==> src/rtl/jtframe_lfbuf_ctrl_pkg.sv <==
// Shared types for the line frame buffer external-memory sequencer.
// State encoding and the decoded per-state strobes.
package jtframe_lfbuf_ctrl_pkg;

  typedef enum logic [2:0] {
    ST_IDLE    = 3'd0,
    ST_WR_RD   = 3'd1,
    ST_WR_REQ  = 3'd2,
    ST_WR_CLR  = 3'd3,
    ST_RD_REQ  = 3'd4,
    ST_RD_WR   = 3'd5
  } state_t;

  typedef struct packed {
    logic fb_clr;
    logic scr_we;
    logic ext_wr;
    logic ext_rd;
  } strobe_t;

endpackage

==> src/rtl/jtframe_lfbuf_ctrl.sv <==
// Per-hblank sequencer: dumps the collected object line to external memory
// (clearing each word), then fetches the next display line from the other frame.
module jtframe_lfbuf_ctrl
  import jtframe_lfbuf_ctrl_pkg::*;
#(
  parameter int            VW   = 8,
  parameter int            HW   = 9,
  parameter logic [HW-1:0] HMAX = 9'd319
) (
  input  logic              clk,
  input  logic              rst,
  input  logic              lhbl,
  input  logic              lvbl,
  input  logic [VW-1:0]     vrender,
  input  logic              frame,
  input  logic [VW-1:0]     ln_v,
  input  logic [15:0]       fb_din,
  output logic [HW-1:0]     fb_addr,
  output logic              fb_clr,
  output logic              fb_done,
  output logic              line,
  output logic [HW-1:0]     rd_addr,
  output logic [15:0]       fb_dout,
  output logic              scr_we,
  output logic [HW+VW:0]    ext_addr,
  output logic [15:0]       ext_din,
  output logic              ext_wr,
  output logic              ext_rd,
  input  logic [15:0]       ext_dout,
  input  logic              ext_ack,
  output logic              lost
);

  state_t        state, state_nxt;
  strobe_t       stb;
  logic          lhbl_l;
  logic          hbl_fall;
  logic          last_wr;
  logic          last_rd;
  logic [VW-1:0] v_next;

  assign hbl_fall = lhbl_l & ~lhbl;
  assign last_wr  = fb_addr == HMAX;
  assign last_rd  = rd_addr == HMAX;
  // The fetched line is the one after the current render row, wrapping at VW bits
  assign v_next   = vrender + VW'(1);

  // NOTE: clocked state uses non-blocking assignments so every register samples
  // pre-edge values; blocking here would make results depend on statement order.
  always_ff @(posedge clk) begin
    if (rst) state <= ST_IDLE;
    else     state <= state_nxt;
  end

  // NOTE: each always_comb assigns its outputs a default first, so no path
  // leaves a signal unassigned and no latch is inferred.
  always_comb begin
    state_nxt = state;
    case (state)
      ST_IDLE:   if (hbl_fall) state_nxt = ST_WR_RD;
      ST_WR_RD:  state_nxt = ST_WR_REQ;
      ST_WR_REQ: if (ext_ack) state_nxt = ST_WR_CLR;
      ST_WR_CLR: begin
        if (!last_wr)  state_nxt = ST_WR_RD;
        else if (lvbl) state_nxt = ST_RD_REQ;
        else           state_nxt = ST_IDLE;
      end
      ST_RD_REQ: if (ext_ack) state_nxt = ST_RD_WR;
      ST_RD_WR:  state_nxt = last_rd ? ST_IDLE : ST_RD_REQ;
      default:   state_nxt = ST_IDLE;
    endcase
  end

  // Request and strobe lines decode straight from state, so a reset drops
  // them on the very next cycle without waiting for an acknowledge.
  always_comb begin
    stb = '0;
    case (state)
      ST_WR_REQ: stb.ext_wr = 1'b1;
      ST_WR_CLR: stb.fb_clr = 1'b1;
      ST_RD_REQ: stb.ext_rd = 1'b1;
      ST_RD_WR:  stb.scr_we = 1'b1;
      default:   stb = '0;
    endcase
  end

  assign fb_clr = stb.fb_clr;
  assign scr_we = stb.scr_we;
  assign ext_wr = stb.ext_wr;
  assign ext_rd = stb.ext_rd;

  always_ff @(posedge clk) begin
    if (rst) begin
      lhbl_l   <= 1'b0;
      line     <= 1'b0;
      fb_addr  <= '0;
      rd_addr  <= '0;
      fb_dout  <= '0;
      ext_addr <= '0;
      ext_din  <= '0;
      fb_done  <= 1'b0;
      lost     <= 1'b0;
    end else begin
      lhbl_l  <= lhbl;
      fb_done <= state == ST_WR_CLR && last_wr;
      lost    <= hbl_fall && state != ST_IDLE;
      case (state)
        ST_IDLE: begin
          if (hbl_fall) begin
            line    <= ~line;
            fb_addr <= '0;
          end
        end
        ST_WR_RD: begin
          ext_din  <= fb_din;
          ext_addr <= {frame, ln_v, fb_addr};
        end
        ST_WR_CLR: begin
          if (!last_wr) begin
            fb_addr <= fb_addr + HW'(1);
          end else if (lvbl) begin
            rd_addr  <= '0;
            ext_addr <= {~frame, v_next, {HW{1'b0}}};
          end
        end
        ST_RD_REQ: begin
          if (ext_ack) fb_dout <= ext_dout;
        end
        ST_RD_WR: begin
          if (!last_rd) begin
            rd_addr  <= rd_addr + HW'(1);
            ext_addr <= {~frame, v_next, rd_addr + HW'(1)};
          end
        end
        default: ;
      endcase
    end
  end

endmodule

==> config.mk <==
export PLATFORM = ihp-sg13g2
export DESIGN_NAME = jtframe_lfbuf_ctrl
export DESIGN_NICKNAME = d
export VERILOG_FILES = /design/src/rtl/jtframe_lfbuf_ctrl_pkg.sv /design/src/rtl/jtframe_lfbuf_ctrl.sv
export SDC_FILE = /design/constraint.sdc
export NUM_CORES = 1
export LEC_CHECK = 0
export BUFFER_PORTS_ARGS = -buffer_cell sg13g2_buf_2
export CAP_MARGIN = 20
export CORE_ASPECT_RATIO = 0.6
export CORE_MARGIN = 35
export CORE_UTILIZATION = 25
export DETAILED_ROUTE_END_ITERATION = 10
export GPL_ROUTABILITY_DRIVEN = 0
export SYNTH_ARGS = -nofsm -noshare
export SYNTH_HDL_FRONTEND = slang
export SYNTH_SLANG_ARGS = --single-unit
==> constraint.sdc <==
create_clock -name clk -period 1.5 [get_ports clk]
set_clock_uncertainty 0.15 [all_clocks]
set_input_delay 0.15 -clock clk [delete_from_list [all_inputs] [get_ports clk]]
set_output_delay 0.15 -clock clk [all_outputs]
set_load 0.02 [all_outputs]
==> run_results.csv, run 1 <==
group,metric,value,unit
detailed_routing,firstDrtPassIters,4,
sta,relSlewSlack,90.4,%
sta,worst_pin_slew,0.240,ns
synthesis,ys_types,35,
sta,fin_crit_sh,95.7,%
setup_path,worstPathMaxFanout,8,
cts,post-cts-setup-buffers,0,
layout,final_cell_area,10700,sq um
cts,tritoncts,"built",
setup_path,required,1.51,ns
sta,final-hold-violation-count,0,
status,status,"finished with violations",
synthesis,yosysWarnings,1,
hold_path,hold_start,"ext_ack",
synthesis,synthMuxAreaShare,1.48,%
die,nWellTaps,0,
synthesis,synth_compound_area_share,13.6,%
setup_path,critPathLaunchType,"flop",
layout,finish.net_count,801,
placed_design,portBuffers,128,
synthesis,synth_comb_area_leader,"simple AND/OR/NAND/NOR gates",
synthesis,yosys.area.top_type,"dfrbpq_1",
cts,clk_pin_slew_worst_paths,0.03,ns
power_and_ir_drop,irDropWorstVdd,0.00815,V
synthesis,synth_area_leaders,"dfrbpq_1, nand2_1, a21oi_1, o21ai_1, nor2_1",
synthesis,syn_inst,456,
layout,final_cell_mix,"buf_2, nand2_1, dfrbpq_1, tiehi, a21oi_1",
setup_path,critical_path_arrival,1.45,ns
layout,diodes,0,
placed_design,place_area,9220,sq um
detailed_routing,drtAntennaViolNets,0,
synthesis,netlist_area,7350,sq um
die,die-width,291,um
detailed_routing,post_drt_wl_per_cell,29.6,um
synthesis,synth_seq_cells,75,
sta,drv_fanout,1,
power_and_ir_drop,power.leakage,1170,nW
sta,maxSlewViolCount,0,
hold_path,hp-class,"input port to flop",
flow_run,max_cap_viol_count,0,
setup_path,cp-startpoint,"rd_addr[2]$_SDFFE_PP0P_",
layout,nFillCells,1835,
cts,clock-sinks,75,
setup_path,critPathTopFamily,"compound AO/OA/AOI/OAI gates",
synthesis,ys.flop_type,"dfrbpq_1",
sta,setup-violations-final,0,
cts,cts_made_buffers,17,
status,failed_checks,"max-fanout violations",
global_routing,grt_usage,4.82,%
setup_path,worst-path-buf-inv,1,
die,pin_count,129,
global_routing,overflow,0,
setup_path,r2r_start,"rd_addr[2]$_SDFFE_PP0P_",
synthesis,synth_top_area_share,50.0,%
cts,htree_levels,4,
synthesis,synthSimpleGateAreaFrac,25.2,%
setup_path,critical_path_class,"flop to flop",
detailed_routing,vias,3925,
cts,clock_latency,0.29,ns
detailed_routing,drc,0,
die,rows,34,
sta,fin_crit,1.44,ns
sta,rsz0062_at_grt,"no",
cts,root_buffer,"buf_8",
setup_path,cpPeakStageDelay,0.25,ns
detailed_routing,via_per_inst,5.23,
global_routing,grt_pass1_wl,31600,um
layout,drive_above_1_share,23.7,%
setup_path,cp_cell_sequence,"and4_1 -> nand4_1 -> a22oi_1 -> buf_8 -> o21ai_1 -> a21oi_1",
sta,fin_setup_tns,0,ns
setup_path,cp_slowest_cell,"dfrbpq_1",
setup_path,rrSetupSlack,0.06,ns
detailed_routing,drt_iter0_markers,129,
global_routing,grt_antenna_before_repair,0,
die,die_area,59100,sq um
sta,fin_hold_ws,0.0198,ns
global_routing,grt_max_degree,17,
die,dieHeight,203,um
detailed_routing,wirelength,22200,um
layout,mostFrequentLayoutCell,"buf_2",
sta,fmax,697,MHz
global_routing,grt_pass1_vias,4289,
placed_design,dpl.hpwl,18000,um
die,initial_utilization,25.8,%
cts,clock_path_buffers,2,
die,core_area,28400,sq um
synthesis,yosys.area_share.xor_xnor,3.36,%
synthesis,synth-seq-area-share,50.0,%
power_and_ir_drop,p_per_area,534,nW/um^2
synthesis,synth_area_per_cell,16.1,sq um
layout,area_growth,44.9,%
setup_path,cp-end-kind,"flop",
## report_power, final
group	switching [mW]	total [mW]	internal, mW
sequential	0.0323	2.85	2.82
combinational	0.296	0.534	0.238
clock	0.706	2.31	1.60
total	1.03	5.69	4.66
## worst min-delay path: stages
cell and delay, ns:
buf_2 0.08, nand2b_1 0.09, o21ai_1 0.05, a221oi_1 0.06
## sequential cells by signal, indices dropped and copies added (netlist names)
register and flops:
line 1, ext_din 16, ext_addr 18, fb_done 1, fb_dout 16, state 3
rd_addr 9, fb_addr 9, lost 1, lhbl_l 1
## area by class of cell
cell class	instances	area, sq um	area share (%)
Sequential cell	75	3670	34.5
Tie cell	75	544	5.11
Multi-Input combinational cell	332	3210	30.1
Inverter	14	78.0	0.732
Clock inverter	5	27.2	0.255
Clock buffer	17	749	7.03
Timing Repair Buffer	232	2370	22.2
## per-stage QoR
step           instances  worst slack [ns]  utilization, %  total power, mW
6_report             750            0.0649            37.5             5.69
5_1_grt              750           0.00564            37.5             5.87
4_1_cts              750            0.0347            37.4             5.73
3_5_place_dp         688            0.0417            32.4             3.34
3_3_place_gp         688            0.0511            32.4             3.33
2_1_floorplan        530            0.0977               -             3.16
## worst paths after layout
kind | to | cells after the start
worst max-delay path | rd_addr[1]$_SDFFE_PP0P_ | 6
worst max register to register | rd_addr[1]$_SDFFE_PP0P_ | 6
worst min register to register | ext_addr[8]$_SDFFE_PP0P_ | 2
worst min-delay path | state[0]$_SDFFE_PP0P_ | 4
## layer usage
metal / wire length (um) / vias to the layer above / global-route usage (%)
Metal1: - / 2134 / -
Metal2: 10400 / 1770 / 9.71
Metal3: 11700 / 21 / 9.54
Metal4: 67 / 0 / 0
Metal5: 0 / - / 0
## synth_stat cells (8+ instances only)
cell and n:
nand2_1 82, dfrbpq_1 75, a21oi_1 62, o21ai_1 27, nor2_1 23, buf_1 19
nor3_1 17, inv_1 14, nand3_1 14, nand4_1 12, xnor2_1 11, and2_1 10
nand2b_1 10, buf_2 9, a21oi_2 8
## logic make-up (layout without fill, tap and decap cells)
| kind of cell | Yosys count | in the layout |
|---|---|---|
| compound gates | 103 | 103 |
| flops | 75 | 75 |
| mux | 6 | 6 |
| xor+xnor | 17 | 17 |
| simple gates | 206 | 206 |
| buf+inv | 48 | 268 |
| other cells | 1 | 75 |
## repair_timing
action	in CTS	in global routing
hold buffers	40	0
gates resized for setup	0	3
setup endpoints to repair	0	18
endpoints found under the hold margin	40	0
No activity file was read; power rests on OpenSTA's default activity.
==> inputs of run 2 (changes only) <==
--- a/config.mk
+++ b/config.mk
@@ -7,11 +7,13 @@
 export LEC_CHECK = 0
 export BUFFER_PORTS_ARGS = -buffer_cell sg13g2_buf_2
 export CAP_MARGIN = 20
-export CORE_ASPECT_RATIO = 0.6
+export CORE_ASPECT_RATIO = 1.4
 export CORE_MARGIN = 35
-export CORE_UTILIZATION = 25
+export CORE_UTILIZATION = 53
 export DETAILED_ROUTE_END_ITERATION = 10
 export GPL_ROUTABILITY_DRIVEN = 0
+export PLACE_DENSITY = 0.82
+export RECOVER_POWER = 50
 export SYNTH_ARGS = -nofsm -noshare
 export SYNTH_HDL_FRONTEND = slang
 export SYNTH_SLANG_ARGS = --single-unit
==> run_results.csv, run 2 (synthesis results as in run 1) <==
group,metric,value,unit
layout,final_cell_mix,"buf_1, nand2_1, tiehi, dfrbpq_1, buf_2",
sta,relSlewSlack,90.7,%
die,die-width,170,um
setup_path,required,1.56,ns
layout,largest_reg_flops,18,
global_routing,grt_usage,7.49,%
setup_path,cp-endpoint,"ext_addr[2]$_SDFFE_PP0P_",
sta,maxSlewViolCount,0,
setup_path,critical_path_arrival,1.47,ns
detailed_routing,drc,0,
layout,drive_above_1_share,15.0,%
global_routing,grt_pass1_wl,29300,um
sta,fin_crit_sh,94.1,%
setup_path,critical_path_class,"flop to flop",
detailed_routing,wl_metal2,11700,um
layout,mostFrequentLayoutCell,"buf_1",
die,nWellTaps,0,
sta,setup-violations-final,0,
setup_path,r2r_cells,7,
detailed_routing,metal3WireLength,7810,um
setup_path,critPathLaunchType,"flop",
layout,final_util,75.6,%
global_routing,grt_util_metal3,10.0,%
die,pin_count,129,
global_routing,grtUsagemetal2,21.0,%
die,die_area,35500,sq um
detailed_routing,wirelength,20200,um
layout,area_growth,39.1,%
status,status,"finished with violations",
power_and_ir_drop,p_per_area,460,nW/um^2
cts,clock_path_buffers,2,
power_and_ir_drop,irDropWorstVdd,0.00599,V
sta,fmax,709,MHz
layout,finish.net_count,803,
detailed_routing,drt_iter0_markers,224,
detailed_routing,drtAntennaViolNets,0,
setup_path,cp-end-kind,"flop",
layout,regMostFlops,"ext_addr",
die,initial_utilization,54.4,%
detailed_routing,via_per_inst,5.47,
global_routing,grt_antenna_before_repair,0,
cts,tritoncts,"built",
placed_design,dpl.hpwl,15600,um
hold_path,hp-class,"input port to flop",
sta,fin_ws,0.0892,ns
detailed_routing,vias,4112,
setup_path,worstPathMaxFanout,7,
die,rows,36,
flow_run,max_cap_viol_count,0,
sta,worst_pin_slew,0.232,ns
sta,fin_setup_tns,0,ns
setup_path,rrSetupSlack,0.09,ns
power_and_ir_drop,power.leakage,265,nW
cts,cts_made_buffers,17,
global_routing,grt_pass1_vias,3971,
detailed_routing,post_drt_wl_per_cell,26.9,um
global_routing,grt_use_metal4,0,%
die,dieHeight,209,um
cts,clk_pin_slew_worst_paths,0.03,ns
status,failed_checks,"max-fanout violations",
layout,diodes,0,
die,core_area,13500,sq um
setup_path,cp-startpoint,"rd_addr[3]$_SDFFE_PP0P_",
sta,fin_hold_ws,0.0407,ns
cts,clock-sinks,75,
sta,final-hold-violation-count,0,
sta,rsz0062_at_grt,"no",
placed_design,portBuffers,128,
cts,post-cts-setup-buffers,0,
sta,drv_fanout,1,
global_routing,grt_max_degree,17,
detailed_routing,firstDrtPassIters,4,
detailed_routing,wl_metal4,652,um
setup_path,r2r-end,"ext_addr[2]$_SDFFE_PP0P_",
global_routing,top_usage_layer,"Metal2",
cts,clock_latency,0.34,ns
setup_path,r2r_start,"rd_addr[3]$_SDFFE_PP0P_",
global_routing,overflow,0,
cts,htree_levels,4,
layout,top_regs,"ext_addr (18), ext_din (16), fb_dout (16)",
cts,root_buffer,"buf_4",
sta,fin_crit,1.41,ns
placed_design,place_ws,0.0609,ns
[run 2: changes by cell type in the layout (fill, tap and decap cells not counted), sizes merged]
cell         before  now
buf             209  204
dlygate4sd3      40   47
[run 2: layer usage]
metal	share of wire (%)	vias to the layer above
Metal5	0	-
Metal4	3.2	0
Metal3	39	113
Metal2	58	1862
Metal1	-	2137
[run 2: worst min path at each step]
| stage | startpoint | slack [ns] | endpoint | depth (start not counted) |
|---|---|---|---|---|
| 6_report | vrender[3] | 0.04 | ext_addr[12]$_SDFFE_PP0P_ | 5 |
| 5_1_grt | vrender[3] | 0.03 | ext_addr[12]$_SDFFE_PP0P_ | 5 |
| 4_1_cts | vrender[3] | 0.03 | ext_addr[12]$_SDFFE_PP0P_ | 5 |
| 3_5_place_dp | ext_addr[6]$_SDFFE_PP0P_ | 0.13 | ext_addr[6]$_SDFFE_PP0P_ | 2 |
| 3_3_place_gp | ext_addr[0]$_SDFFE_PP0P_ | 0.13 | ext_addr[0]$_SDFFE_PP0P_ | 2 |
| 2_1_floorplan | lhbl | 0.09 | lhbl_l$_SDFF_PP0_ | 1 |
[run 2: critical path, stage by stage (launching register included)]
cell      delay [ns]
dfrbpq_1        0.24
nand4_1         0.18
nor2_1          0.21
a21oi_2         0.11
buf_8           0.10
buf_1           0.14
a21oi_2         0.11
nor3_2          0.05
[run 2: where the power goes]
group          internal, mW  switching [mW]  total, mW
Sequential             2.81          0.0323       2.84
Clock                 0.814           0.530       1.34
Combinational         0.231           0.280      0.511
Total                  3.86           0.843       4.70
[run 2: what timing repair did]
action	4_1_cts	5_1_grt
gates resized for setup	0	11
hold buffers	47	0
setup endpoints to repair	0	16
hold endpoints to repair	48	0
[run 2: cell type report]
cell class,count,area (sq um)
tie,75,544
clock buffer,17,392
timing repair buffer,234,2290
fill,632,3300
sequential,75,3680
clock inverter,5,27.2
multi-input combinational,332,3220
inverter,14,76.2
[run 2: per-stage QoR]
| step | instance area (sq um) | std cells | power [mW] |
|---|---|---|---|
| finish | 10200 | 752 | 4.70 |
| global route | 10200 | 752 | 4.85 |
| CTS | 10300 | 752 | 4.73 |
| detailed placement | 9130 | 683 | 3.31 |
| global placement | 9130 | 683 | 3.30 |
| floorplan | 7890 | 530 | 3.16 |
==> inputs of run 3 (changes only) <==
--- a/config.mk
+++ b/config.mk
@@ -7,7 +7,7 @@
 export LEC_CHECK = 0
 export BUFFER_PORTS_ARGS = -buffer_cell sg13g2_buf_2
 export CAP_MARGIN = 20
-export CORE_ASPECT_RATIO = 1.4
+export CORE_ASPECT_RATIO = 1.25
 export CORE_MARGIN = 35
 export CORE_UTILIZATION = 53
 export DETAILED_ROUTE_END_ITERATION = 10
==> run_results.csv, run 3 (synthesis results as in run 1) <==
group,metric,value,unit
layout,largest_reg_flops,18,
status,failed_checks,"max-fanout violations",
die,dieHeight,202,um
global_routing,grt_antenna_before_repair,0,
layout,final_cell_area,10100,sq um
detailed_routing,vias,4096,
power_and_ir_drop,power.leakage,273,nW
cts,root_buffer,"buf_4",
die,die_area,35400,sq um
layout,drive_above_1_share,16.6,%
global_routing,overflow,0,
sta,maxSlewViolCount,0,
detailed_routing,drtAntennaViolNets,0,
cts,tritoncts,"built",
die,rows,34,
die,die-width,175,um
placed_design,dpl.hpwl,15500,um
sta,drv_fanout,1,
setup_path,worstPathMaxFanout,7,
power_and_ir_drop,p_per_area,463,nW/um^2
die,core_area,13500,sq um
setup_path,critical_path_class,"flop to flop",
detailed_routing,firstDrtPassIters,4,
detailed_routing,post_drt_wl_per_cell,26.7,um
sta,final-hold-violation-count,0,
cts,clk_pin_slew_worst_paths,0.04,ns
cts,clock_path_buffers,2,
global_routing,grt_pass1_vias,4112,
sta,fin_crit,1.44,ns
setup_path,cp-endpoint,"ext_addr[7]$_SDFFE_PP0P_",
global_routing,grt_max_degree,17,
detailed_routing,wirelength,19900,um
detailed_routing,drt_iter0_markers,321,
die,pin_count,129,
setup_path,cp-end-kind,"flop",
cts,cts_made_buffers,17,
cts,clock-sinks,75,
layout,final_cell_mix,"buf_1, nand2_1, buf_2, dfrbpq_1, tiehi",
placed_design,portBuffers,128,
power_and_ir_drop,irDropWorstVdd,0.00733,V
sta,setup-violations-final,0,
layout,finish.net_count,796,
status,status,"finished with violations",
cts,htree_levels,4,
hold_path,hp-class,"input port to flop",
die,nWellTaps,0,
detailed_routing,drc,0,
power_and_ir_drop,power,4.69,mW
sta,fin_crit_sh,95.8,%
setup_path,critPathLaunchType,"flop",
layout,regMostFlops,"ext_addr",
sta,fmax,696,MHz
setup_path,r2r-end,"ext_addr[7]$_SDFFE_PP0P_",
setup_path,cp-startpoint,"fb_addr[2]$_SDFFE_PP0P_",
sta,relSlewSlack,90.1,%
sta,fin_setup_tns,0,ns
setup_path,critical_path_arrival,1.48,ns
setup_path,required,1.54,ns
global_routing,grt_pass1_wl,29600,um
layout,diodes,0,
sta,worst_pin_slew,0.247,ns
setup_path,rrSetupSlack,0.06,ns
setup_path,r2r_cells,7,
die,initial_utilization,54.4,%
detailed_routing,via_per_inst,5.50,
sta,fin_hold_ws,0.0238,ns
flow_run,max_cap_viol_count,0,
setup_path,r2r_start,"fb_addr[2]$_SDFFE_PP0P_",
layout,top_regs,"ext_addr (18), ext_din (16), fb_dout (16)",
cts,clock_latency,0.34,ns
layout,mostFrequentLayoutCell,"buf_1",
global_routing,grt_usage,7.45,%
layout,area_growth,38.0,%
placed_design,place_area,9080,sq um
-- run 3: repair_timing --
item,CTS,global route
gates resized for setup,1,8
setup buffers,0,1
setup endpoints to repair,1,27
hold endpoints to repair,46,0
hold buffers,44,0
pin swaps,0,1
cloned,0,0
-- run 3: worst min-delay path by stage --
stage	depth (start not counted)	startpoint	slack, ns	endpoint
4_1_cts	5	vrender[5]	0.0004	ext_addr[14]$_SDFFE_PP0P_
3_3_place_gp	2	ext_addr[8]$_SDFFE_PP0P_	0.13	ext_addr[8]$_SDFFE_PP0P_
2_1_floorplan	1	lhbl	0.09	lhbl_l$_SDFF_PP0_
5_1_grt	5	vrender[5]	0.009	ext_addr[14]$_SDFFE_PP0P_
6_report	5	vrender[6]	0.02	ext_addr[15]$_SDFFE_PP0P_
3_5_place_dp	2	ext_addr[8]$_SDFFE_PP0P_	0.13	ext_addr[8]$_SDFFE_PP0P_
-- run 3: final cells by class --
| class | instances | area [sq um] |
|---|---|---|
| Clock inverter | 5 | 27.2 |
| Fill cell | 623 | 3370 |
| Clock buffer | 17 | 392 |
| Inverter | 14 | 79.8 |
| Multi-Input combinational cell | 332 | 3220 |
| Tie cell | 75 | 544 |
| Timing Repair Buffer | 227 | 2210 |
| Sequential cell | 75 | 3670 |
-- run 3: layer usage --
metal / global-route usage, % / vias up / routed length [um]
Metal1: - / 2123 / -
Metal2: 19.7 / 1848 / 11000
Metal3: 10.9 / 123 / 8200
Metal4: 0.0364 / 2 / 644
Metal5: 0 / - / 20
-- run 3: through the flow --
step	setup slack, ns	util [%]	std cells
2_1_floorplan	0.0977	-	530
3_3_place_gp	0.127	67.2	678
3_5_place_dp	0.0701	67.2	678
4_1_cts	0.0289	75.6	744
5_1_grt	-0.0357	75.1	745
6_report	0.0628	75.1	745
-- run 3: power breakdown --
group,switching [mW],internal [mW]
registers,0.0298,2.81
clock network,0.535,0.813
logic,0.283,0.222
-- run 3: critical path, cell delays in order (launching register included) --
cell and delay, ns:
dfrbpq_1 0.22, nand4_1 0.14, buf_2 0.13, nor2_2 0.10
a21o_2 0.18, buf_1 0.16, a21oi_1 0.11, nor3_1 0.10
